[src/rtl/alu_decode_stage.sv]
// alu_decode_stage
// Decode stage for the RV32I integer compute subset (OP, OP-IMM, LUI, AUIPC).
// Produces the ALU control code, operand selects, register indices and the
// immediate from a fetched instruction. The result is held in a single output
// register with a valid/ready handshake on both sides.
// Unsupported encodings are still passed downstream, flagged as illegal, so
// that the trap logic can see them.

module alu_decode_stage #(
    parameter int unsigned XLEN = 32
) (
    input  logic            clk,
    input  logic            rst,
    input  logic            flush,
    input  logic            in_valid,
    output logic            in_ready,
    input  logic [31:0]     instr,
    input  logic [XLEN-1:0] pc,
    output logic            out_valid,
    input  logic            out_ready,
    output logic [3:0]      alu_ctrl,
    output logic            src_a_pc,
    output logic            src_b_imm,
    output logic [4:0]      rs1,
    output logic [4:0]      rs2,
    output logic [4:0]      rd,
    output logic [XLEN-1:0] imm,
    output logic [XLEN-1:0] pc_q,
    output logic            reg_write,
    output logic            illegal
);

    // Full 7-bit major opcodes. Bits [1:0] are compared as well, so any word
    // whose low two bits are not 2'b11 falls through to the illegal default.
    localparam logic [6:0] OPC_OP     = 7'b0110011;
    localparam logic [6:0] OPC_OP_IMM = 7'b0010011;
    localparam logic [6:0] OPC_LUI    = 7'b0110111;
    localparam logic [6:0] OPC_AUIPC  = 7'b0010111;

    localparam logic [6:0] F7_ZERO = 7'b0000000;
    localparam logic [6:0] F7_ALT  = 7'b0100000;

    localparam logic [3:0] CTRL_ADD    = 4'b0000;
    localparam logic [3:0] CTRL_SLL    = 4'b0001;
    localparam logic [3:0] CTRL_SRL    = 4'b0101;
    localparam logic [3:0] CTRL_SRA    = 4'b1101;
    localparam logic [3:0] CTRL_PASS_B = 4'b1111;

    // Instruction fields
    logic [6:0] w_opcode;
    logic [2:0] w_funct3;
    logic [6:0] w_funct7;
    logic [4:0] w_rs1;
    logic [4:0] w_rs2;
    logic [4:0] w_rd;

    // Decoded bundle, before the output register
    logic [3:0]      w_ctrl;
    logic            w_src_a_pc;
    logic            w_src_b_imm;
    logic [XLEN-1:0] w_imm;
    logic            w_illegal;
    logic            w_reg_write;

    // Handshake
    logic w_in_ready;
    logic w_load;

    // Output register
    logic            r_valid;
    logic [3:0]      r_ctrl;
    logic            r_src_a_pc;
    logic            r_src_b_imm;
    logic [4:0]      r_rs1;
    logic [4:0]      r_rs2;
    logic [4:0]      r_rd;
    logic [XLEN-1:0] r_imm;
    logic [XLEN-1:0] r_pc;
    logic            r_reg_write;
    logic            r_illegal;

    assign w_opcode = instr[6:0];
    assign w_funct3 = instr[14:12];
    assign w_funct7 = instr[31:25];
    assign w_rs1    = instr[19:15];
    assign w_rs2    = instr[24:20];
    assign w_rd     = instr[11:7];

    // The stage accepts new work whenever the held bundle is empty or is
    // being consumed this cycle. A flush suppresses the load.
    assign w_in_ready = !r_valid || out_ready;
    assign w_load     = in_valid && w_in_ready && !flush;

    // Instruction decode: ALU control, operand selects, immediate and legality
    always_comb begin
        w_ctrl      = CTRL_ADD;
        w_src_a_pc  = 1'b0;
        w_src_b_imm = 1'b0;
        w_imm       = '0;
        w_illegal   = 1'b0;

        case (w_opcode)
            OPC_OP: begin
                if (w_funct7 == F7_ZERO) begin
                    w_ctrl = {1'b0, w_funct3};
                end else if (w_funct7 == F7_ALT &&
                             (w_funct3 == 3'b000 || w_funct3 == 3'b101)) begin
                    w_ctrl = {1'b1, w_funct3};
                end else begin
                    w_illegal = 1'b1;
                end
            end

            OPC_OP_IMM: begin
                w_src_b_imm = 1'b1;
                w_imm       = {{(XLEN-12){instr[31]}}, instr[31:20]};
                case (w_funct3)
                    3'b001: begin
                        if (w_funct7 == F7_ZERO) begin
                            w_ctrl = CTRL_SLL;
                        end else begin
                            w_illegal = 1'b1;
                        end
                    end
                    3'b101: begin
                        if (w_funct7 == F7_ZERO) begin
                            w_ctrl = CTRL_SRL;
                        end else if (w_funct7 == F7_ALT) begin
                            w_ctrl = CTRL_SRA;
                        end else begin
                            w_illegal = 1'b1;
                        end
                    end
                    // Non-shift immediates use instr[31:25] as immediate bits.
                    default: w_ctrl = {1'b0, w_funct3};
                endcase
            end

            OPC_LUI: begin
                w_ctrl      = CTRL_PASS_B;
                w_src_b_imm = 1'b1;
                w_imm       = {instr[31:12], 12'b0};
            end

            OPC_AUIPC: begin
                w_ctrl      = CTRL_ADD;
                w_src_a_pc  = 1'b1;
                w_src_b_imm = 1'b1;
                w_imm       = {instr[31:12], 12'b0};
            end

            default: begin
                w_illegal = 1'b1;
            end
        endcase

        // An illegal bundle carries a neutral payload so execute does nothing
        // harmful with it before the trap is taken.
        if (w_illegal) begin
            w_ctrl      = CTRL_ADD;
            w_src_a_pc  = 1'b0;
            w_src_b_imm = 1'b0;
            w_imm       = '0;
        end
    end

    assign w_reg_write = !w_illegal && (w_rd != 5'd0);

    // Valid flag: flush clears it, a load sets it, and a consumed bundle clears it
    always_ff @(posedge clk or posedge rst) begin
        if (rst) begin
            r_valid <= 1'b0;
        end else if (flush) begin
            r_valid <= 1'b0;
        end else if (w_load) begin
            r_valid <= 1'b1;
        end else if (out_ready) begin
            r_valid <= 1'b0;
        end
    end

    // Bundle register: captures the decode on load and holds it otherwise
    always_ff @(posedge clk or posedge rst) begin
        if (rst) begin
            r_ctrl      <= '0;
            r_src_a_pc  <= 1'b0;
            r_src_b_imm <= 1'b0;
            r_rs1       <= '0;
            r_rs2       <= '0;
            r_rd        <= '0;
            r_imm       <= '0;
            r_pc        <= '0;
            r_reg_write <= 1'b0;
            r_illegal   <= 1'b0;
        end else if (w_load) begin
            r_ctrl      <= w_ctrl;
            r_src_a_pc  <= w_src_a_pc;
            r_src_b_imm <= w_src_b_imm;
            r_rs1       <= w_rs1;
            r_rs2       <= w_rs2;
            r_rd        <= w_rd;
            r_imm       <= w_imm;
            r_pc        <= pc;
            r_reg_write <= w_reg_write;
            r_illegal   <= w_illegal;
        end
    end

    assign in_ready  = w_in_ready;
    assign out_valid = r_valid;
    assign alu_ctrl  = r_ctrl;
    assign src_a_pc  = r_src_a_pc;
    assign src_b_imm = r_src_b_imm;
    assign rs1       = r_rs1;
    assign rs2       = r_rs2;
    assign rd        = r_rd;
    assign imm       = r_imm;
    assign pc_q      = r_pc;
    assign reg_write = r_reg_write;
    assign illegal   = r_illegal;

endmodule

[config.mk]
export PLATFORM = asap7
export DESIGN_NAME = alu_decode_stage
export DESIGN_NICKNAME = d
export VERILOG_FILES = /design/src/rtl/alu_decode_stage.sv
export SDC_FILE = /design/constraint.sdc
export NUM_CORES = 1
export LEC_CHECK = 0
export ABC_AREA = 0
export BUFFER_PORTS_ARGS = -buffer_cell BUFx2_ASAP7_75t_R
export CORE_ASPECT_RATIO = 0.7
export CORE_UTILIZATION = 40
export CORNER = BC
export DETAILED_ROUTE_END_ITERATION = 6
export PLACE_DENSITY = 0.71
export SYNTH_ARGS = -nofsm -noshare
export SYNTH_HDL_FRONTEND = slang
export SYNTH_SLANG_ARGS = --single-unit
[constraint.sdc]
# times in ps, capacitances in fF
create_clock -name clk -period 220 [get_ports clk]
set_clock_uncertainty 5 [all_clocks]
set_input_delay 33 -clock clk [delete_from_list [all_inputs] [get_ports clk]]
set_output_delay 33 -clock clk [all_outputs]
set_load 1 [all_outputs]
==> impl_metrics.tcl, run 1 <==
set metrics [dict create \
    hpwl_um 1050 \
    maxCapViolCount 0 \
    track_usage 0.0841 \
    drtIter0Drc 118 \
    cp-end-kind "register" \
    post-place-ws_ps 20.2 \
    sequentialPowerShare 0.439 \
    cts_resized 0 \
    start_util 0.406 \
    ys.flop_type "DFFASRHQNx1" \
    syn_inst 416 \
    nFillCells 758 \
    clk_latency_ps 48 \
    cts_root_buf "BUFx4" \
    ctsHtreeMaxLevel 3 \
    synth.distinct_cells 32 \
    core_region_area_um2 152 \
    fin_setup_tns_ps 0 \
    antenna_cells 0 \
    critPathKind "register to register" \
    chipWidth_um 16.8 \
    synth_seq_cells 88 \
    drv_slew 0 \
    place.gp.congestion 0.542 \
    power_frac_comb 0.267 \
    drive_above_1_share 0.492 \
    postRouteAntennaNets 0 \
    power.share.switching 0.335 \
    row_count 38 \
    vias 4949 \
    postCtsSetupRepairBufs 0 \
    netlist_area_um2 61.7 \
    worstPathCellList "OA211x2, AND4x1, BUFx6f, AOI21x1, OAI22x1" \
    setup_ws_ps 32.6 \
    clk_path_buf_depth 2 \
    yosysSeqAreaShare 0.541 \
    cts_tree "done" \
    fin_crit_ps 187 \
    finalWirelength_um 1460 \
    portBuffers 157 \
    worstPathRequired_ps 251 \
    hp-class "input pin to register" \
    synth_warnings 1 \
    overflow 0 \
    clkTransAtPathRegs_ps 21 \
    finalNetCount 783 \
    rsz0062_at_grt "no" \
    grt_pass1_wl_um 2260 \
    synth.avg_cell_area_um2 0.148 \
    grt_max_degree 89 \
    hold_buffers 42 \
    power_switching_w 0.000402 \
    p_clk_frac 0.294 \
    synth_compound_area_frac 0.236 \
    hold_viol 0 \
    leakage_nw 42.1 \
    slew_headroom 0.617 \
    layout_common_cells "BUFx2 (216), INVx1 (100), DFFASRHQNx1 (88), TIEHIx1 (88), OA21x2 (52)" \
    powerDensity_mw_per_mm2 14200 \
    total_power_w 0.00120 \
    cts.sinks 88 \
    synthXorXnorAreaFrac 0.00260 \
    max_freq_ghz 5.34 \
    vias_per_cell 6.23 \
    cts_buffers 9 \
    dr.pass1.iters 3 \
    final_common_cell "BUFx2" \
    die_height_um 12.4 \
    grt_pass1_vias 4610 \
    wl_per_cell_um 1.83 \
    status "completed" \
    cp-start-kind "register" \
    setup_viol 0 \
    syn_to_final_growth_pct 37.0 \
    timing.final.crit_share 0.852 \
    synth-adder-area-share 0 \
    fp.dieArea_um2 209 \
    crit_slowest_cell "DFFASRHQNx1" \
    cp_slowest_stage_delay_ps 49 \
    tightest_slew_ps 122 \
    arrival_ps 218 \
    internal_power_w 0.000798 \
    crit_fanout 20 \
    synth_comb_area_leader "compound AO/OA/AOI/OAI gates" \
    peakVddDrop_mv 5.28 \
    yosys.area_share.simple 0.113 \
    async_flop_share 1.00 \
    io_pins 158 \
    post-route-drc-count 0 \
]
[cells in the mapped netlist (4+ instances only)]
| cell | instances | area share |
|---|---|---|
| INVx1 | 101 | 0.072 |
| DFFASRHQNx1 | 88 | 0.54 |
| OA21x2 | 52 | 0.086 |
| OR2x2 | 49 | 0.070 |
| OAI22x1 | 22 | 0.052 |
| BUFx2 | 21 | 0.025 |
| AOI21x1 | 19 | 0.036 |
| AO22x1 | 14 | 0.030 |
| AO21x1 | 6 | 0.0085 |
| AND3x1 | 5 | 0.0071 |
| AO32x1 | 4 | 0.0076 |
| NOR2x1 | 4 | 0.0057 |
[critical path, delay by kind of cell (launching register included)]
family / cells / cell delay [ps]
AND/OR/NAND/NOR: 1 / 27
flip-flops: 1 / 49
AO/OA/AOI/OAI: 3 / 60
buffers and inverters: 1 / 22
[cell type report]
cell class / instances / area (um^2) / share of cell area
well taps: 76 / 2.22 / 0.0262
multi-input cells: 200 / 21.7 / 0.256
flip-flops and latches: 88 / 33.4 / 0.395
tie cells: 88 / 3.85 / 0.0456
repair buffers: 226 / 17.0 / 0.201
clock inverters: 7 / 1.08 / 0.0128
inverters: 101 / 4.43 / 0.0525
clock buffers: 9 / 0.919 / 0.0109
[final timing paths]
path	start	to	slack (ps)	cells after the start
setup reg to reg	out_valid$_DFFE_PP0P_	imm[16]$_DFFE_PP0P_	33	5
hold / removal	instr[8]	rd[1]$_DFFE_PP0P_	3	3
min in group asynchronous	rst	pc_q[4]$_DFFE_PP0P_	27	5
hold reg to reg	imm[31]$_DFFE_PP0P_	imm[31]$_DFFE_PP0P_	34	1
setup / recovery	out_valid$_DFFE_PP0P_	imm[16]$_DFFE_PP0P_	33	5
max in group asynchronous	rst	imm[29]$_DFFE_PP0P_	147	5
[flip-flops by register name, summed over array words and instances, names as in the netlist]
name and flops:
rs1 5, rs2 5, src_a_pc 1, reg_write 1, pc_q 32, illegal 1
imm 32, rd 5, out_valid 1, src_b_imm 1, alu_ctrl 4
[per-layer routing]
| layer | global-route usage | vias up | routed length (um) |
|---|---|---|---|
| M2 | 0.195 | 2665 | 539 |
| M4 | 0.0472 | 85 | 208 |
| M7 | 0 | - | 0 |
| M6 | 0 | 0 | 0 |
| M1 | - | 1827 | - |
| M5 | 0.0249 | 0 | 67 |
| M3 | 0.151 | 372 | 640 |
[power groups by stage]
stage          registers [W]  clock network (W)  logic, W
2_1_floorplan       0.000541                  0  0.000185
3_3_place_gp        0.000540                  0  0.000294
3_5_place_dp        0.000541                  0  0.000296
4_1_cts             0.000527           0.000362  0.000314
5_1_grt             0.000529           0.000379  0.000336
6_report            0.000526           0.000353  0.000320
[cell families after synthesis]
| kind of cell | count (synthesis) |
|---|---|
| other | 1 |
| buffers and inverters | 127 |
| XOR/XNOR | 1 |
| AO/OA/AOI/OAI | 125 |
| flip-flops | 88 |
| AND/OR/NAND/NOR | 74 |
[per-stage QoR]
step / hold slack, ps / std cells / util / cell area, um^2
after floorplan: 29.9 / 503 / - / 65.5
after global placement: 33.7 / 720 / 0.515 / 78.2
after detailed placement: 33.9 / 720 / 0.515 / 78.2
after CTS: 0.0553 / 778 / 0.548 / 83.3
after global routing: -0.0963 / 795 / 0.557 / 84.5
final: 3.46 / 795 / 0.557 / 84.5
Note: power is estimated with default switching activity, not from simulation.
==> run 2, diff against run 1 <==
- CORE_MARGIN: unset -> 1.5
- SLEW_MARGIN: unset -> 5
- clock period: 220 -> 192 ps (I/O delays scaled with it)
==> run 2 against run 1 <==
  * Routed wire length grew 7.6%
  * Highest routed layer unchanged
  * Largest cell class unchanged
  * Worst hold slack lost 1.0 ps
  * First-iteration DRC count shrank 14%
==> impl_metrics.tcl, run 2 (synthesis gave the netlist of run 1 again) <==
set metrics [dict create \
    path_buf_inv 2 \
    clk_path_buf_depth 2 \
    whs_path_depth 4 \
    finalWirelength_um 1570 \
    core_region_area_um2 152 \
    timing.rr.start "out_valid$_DFFE_PP0P_" \
    post-route-drc-count 0 \
    layout.cells.non_filler 827 \
    cts_buffers 9 \
    start_util 0.406 \
    final_common_cell "BUFx2" \
    drtIter0Drc 102 \
    postRouteAntennaNets 0 \
    cp-start-kind "register" \
    critPathKind "register to register" \
    cp_top_family "simple AND/OR/NAND/NOR gates" \
    cp-end-kind "register" \
    rsz0062_at_grt "no" \
    grt_max_degree 44 \
    grt_pass1_vias 4801 \
    arrival_ps 214 \
    setup_ws_ps 8.72 \
    drv_slew 0 \
    dp_cells 733 \
    cts_tree "done" \
    crit_slowest_cell "DFFASRHQNx1" \
    track_usage 0.0796 \
    rrSetupSlack_ps 9 \
    wl_per_cell_um 1.89 \
    hpwl_um 1170 \
    setup_viol 0 \
    cts.sinks 88 \
    total_power_w 0.00142 \
    leakage_nw 44.7 \
    crit_fanout 43 \
    grt_pass1_wl_um 2460 \
    place_area_um2 79.5 \
    worstPathCellList "BUFx3, NOR2x1, OR3x1, BUFx6f, OR2x2, OA21x2" \
    layout_common_cells "BUFx2 (235), INVx1 (100), DFFASRHQNx1 (88), TIEHIx1 (88), OA21x2 (52)" \
    clk_latency_ps 48 \
    timing.final.crit_share 0.955 \
    use_m2 0.181 \
    finalNetCount 815 \
    portBuffers 157 \
    vias 5089 \
    stdcell_area_um2 87.4 \
    worstPathRequired_ps 223 \
    rr_worst_depth 6 \
    io_pins 158 \
    status "completed" \
    fin_crit_ps 183 \
    place.gp.congestion 0.542 \
    vias_per_cell 6.15 \
    cts_root_buf "BUFx4" \
    hold_viol 0 \
    dr.pass1.iters 4 \
    row_count 38 \
    syn_to_final_growth_pct 41.7 \
    slew_headroom 0.769 \
    drive_above_1_share 0.514 \
    fp.dieArea_um2 239 \
    r2r-end "pc_q[1]$_DFFE_PP0P_" \
    overflow 0 \
    ctsHtreeMaxLevel 3 \
    grt_use_m4 0.0418 \
    chipWidth_um 17.8 \
    die_height_um 13.4 \
    grtUsagem3 0.146 \
    tightest_slew_ps 74.0 \
    hp-start "instr[26]" \
    cp_slowest_stage_delay_ps 45 \
    whs_ps 2.45 \
    post-place-ws_ps -1.02 \
    antenna_cells 0 \
    hp-class "input pin to register" \
    maxCapViolCount 0 \
    powerDensity_mw_per_mm2 16300 \
    grt-busiest-layer "M2" \
    hold_end "imm[26]$_DFFE_PP0P_" \
    max_freq_ghz 5.46 \
    peakVddDrop_mv 5.32 \
    crit_start "out_valid$_DFFE_PP0P_" \
    clkTransAtPathRegs_ps 21 \
    postCtsSetupRepairBufs 0 \
]
## run 2: cell types whose count changed in the layout (fill, tap and decap cells not counted), sizes merged
cell and delta:
BUF +33, INV -1
## run 2: tightest hold or removal path, stage by stage
cell and delay [ps]:
BUFx2 10, BUFx2 14, AOI21x1 9, OAI22x1 7
## run 2: report_power, final
part           switching [W]  total [W]  internal [W]
Combinational       0.000182   0.000383      0.000201
Sequential         0.0000186   0.000602      0.000584
Clock               0.000265   0.000439      0.000173
## run 2: repair_timing
action | CTS | global route
hold buffers | 75 | 3
hold endpoints to repair | 95 | 3
resized for setup | 0 | 0
## run 2: layout make-up
cell class,instances,area [um^2]
timing repair buffer,258,19.7
fill,783,64.4
clock inverter,6,1.02
multi-input combinational,200,21.7
tie,88,3.85
sequential,88,33.4
clock buffer,10,1.15
tap,76,2.22
inverter,101,4.43
## run 2: metrics by stage
step,util,TNS (ps)
after floorplan,-,0
after global placement,0.524,0
after detailed placement,0.524,-1.02
after CTS,0.574,0
after global routing,0.575,0
final,0.575,0
## run 2: layer usage
layer / vias up / part of all wire / wire (um)
M7: - / 0 / 0
M6: 0 / 0 / 0
M5: 0 / 0.046 / 72
M4: 80 / 0.12 / 193
M3: 378 / 0.45 / 697
M2: 2740 / 0.39 / 603
M1: 1891 / - / -
## run 2: worst max-delay path by stage
stage	depth (start not counted)	endpoint	slack (ps)
floorplan	7	imm[21]$_DFFE_PP0P_	14
global placement	6	imm[0]$_DFFE_PP0P_	3
detailed placement	6	imm[0]$_DFFE_PP0P_	-1
CTS	6	alu_ctrl[0]$_DFFE_PP0P_	11
global route	6	alu_ctrl[0]$_DFFE_PP0P_	6
finish	6	pc_q[1]$_DFFE_PP0P_	9
==> run 3, diff against run 2 <==
- PLACE_DENSITY: 0.71 -> unset
- PLACE_DENSITY_LB_ADDON: unset -> 0.1
==> run 3 against run 2 <==
  * Critical path depth down 1
  * Critical path type unchanged
  * Combinational power is essentially flat
  * Via count decreased by 1.8%
  * Register-to-register slack improved by 3 ps
  * Non-clock buffer count up 2
  * Cell count rose by 0.24%
==> impl_metrics.tcl, run 3 (synthesis gave the netlist of run 1 again) <==
set metrics [dict create \
    portBuffers 157 \
    wl_per_cell_um 1.88 \
    dp_cells 737 \
    start_util 0.406 \
    cts_tree "done" \
    hpwl_um 1160 \
    tightest_slew_ps 73.5 \
    cp-start-kind "register" \
    max_freq_ghz 5.55 \
    cp_top_family "compound AO/OA/AOI/OAI gates" \
    rsz0062_at_grt "no" \
    io_pins 158 \
    drtIter0Drc 86 \
    die_height_um 13.4 \
    layout.cells.non_filler 829 \
    peakVddDrop_mv 4.50 \
    arrival_ps 210 \
    rrSetupSlack_ps 12 \
    finalNetCount 817 \
    ctsHtreeMaxLevel 3 \
    fin_crit_ps 180 \
    hp-class "input pin to register" \
    cts_root_buf "BUFx4" \
    final_common_cell "BUFx2" \
    leakage_nw 44.7 \
    clkTransAtPathRegs_ps 21 \
    finalWirelength_um 1560 \
    multiInputGateArea_um2 21.7 \
    track_usage 0.0794 \
    vias 4996 \
    drv_slew 0 \
    postCtsSetupRepairBufs 0 \
    grt_max_degree 42 \
    cp-end-kind "register" \
    cts_buffers 9 \
    fp.dieArea_um2 239 \
    worstPathRequired_ps 222 \
    post-route-drc-count 0 \
    maxCapViolCount 0 \
    hold_buffers 74 \
    cts_resized 0 \
    antenna_cells 0 \
    nFillCells 857 \
    layout_common_cells "BUFx2 (233), INVx1 (100), DFFASRHQNx1 (88), TIEHIx1 (88), OA21x2 (52)" \
    seq_area_um2 33.4 \
    powerDensity_mw_per_mm2 15900 \
    row_count 38 \
    grt_pass1_vias 4738 \
    postRouteAntennaNets 0 \
    dr.pass1.iters 3 \
    place_area_um2 79.9 \
    overflow 0 \
    grt_pass1_wl_um 2450 \
    slew_headroom 0.770 \
    rr_worst_depth 5 \
    cp.depth 5 \
    crit_fanout 14 \
    hold_viol 0 \
    whs_path_depth 4 \
    fin_setup_tns_ps 0 \
    status "completed" \
    setup_ws_ps 11.7 \
    crit_slowest_cell "DFFASRHQNx1" \
    post-place-ws_ps 0.951 \
    critPathKind "register to register" \
    chipWidth_um 17.8 \
    clk_path_buf_depth 2 \
    core_region_area_um2 152 \
    drive_above_1_share 0.515 \
    place.gp.congestion 0.539 \
    syn_to_final_growth_pct 41.4 \
    cts.sinks 88 \
    setup_viol 0 \
    stdcell_area_um2 87.2 \
    timing.final.crit_share 0.939 \
    clk_latency_ps 48 \
    vias_per_cell 6.03 \
    path_buf_inv 1 \
    worstPathCellList "OA211x2, AND4x1, BUFx6f, AOI21x1, OAI22x1" \
    cp_slowest_stage_delay_ps 50 \
    whs_ps 2.47 \
]
## run 3: cell types whose count changed in the layout (fill, tap and decap cells not counted)
| cell | delta |
|---|---|
| CKINVDCx5p33 | -1 |
| INVx3 | +1 |
| INVx4 | +1 |
| BUFx2 | -2 |
| BUFx12 | -1 |
| BUFx3 | +4 |
## run 3: layer usage
layer / global-route usage / wire length, um
M3: 0.145 / 681
M4: 0.0379 / 174
M6: 0 / 0
M7: 0 / 0
M5: 0.0266 / 80
M2: 0.183 / 621
## run 3: path summary, 6_finish.rpt
path                                        from                   to
max in group asynchronous                    rst  imm[10]$_DFFE_PP0P_
min reg2reg                  imm[27]$_DFFE_PP0P_  imm[27]$_DFFE_PP0P_
max                        out_valid$_DFFE_PP0P_  imm[19]$_DFFE_PP0P_
min in group asynchronous                    rst  pc_q[7]$_DFFE_PP0P_
max reg2reg                out_valid$_DFFE_PP0P_  imm[19]$_DFFE_PP0P_
min                                    instr[22]  imm[22]$_DFFE_PP0P_
## run 3: cell type report
| class | instances | share of cell area |
|---|---|---|
| sequential | 88 | 0.383 |
| clock buffer | 9 | 0.0105 |
| clock inverter | 7 | 0.00987 |
| timing repair buffer | 260 | 0.228 |
| multi-input combinational | 200 | 0.249 |
| tap | 76 | 0.0254 |
| tie | 88 | 0.0442 |
| inverter | 101 | 0.0508 |
## run 3: metrics by stage
step	util	total power, W
after floorplan	-	0.000830
after global placement	0.526	0.000968
after detailed placement	0.526	0.000970
after CTS	0.573	0.00140
after global routing	0.574	0.00144
final	0.574	0.00139
## run 3: power by group
| group | internal [W] | switching (W) | total (W) | leakage [nW] |
|---|---|---|---|---|
| Combinational | 0.000202 | 0.000181 | 0.000383 | 33.6 |
| Clock | 0.000139 | 0.000263 | 0.000402 | 1.18 |
| Sequential | 0.000584 | 0.0000192 | 0.000603 | 9.91 |
## run 3: tightest hold or removal path, cell delays in order
cell	delay, ps
BUFx2	11
BUFx2	15
AOI21x1	9
OAI22x1	7
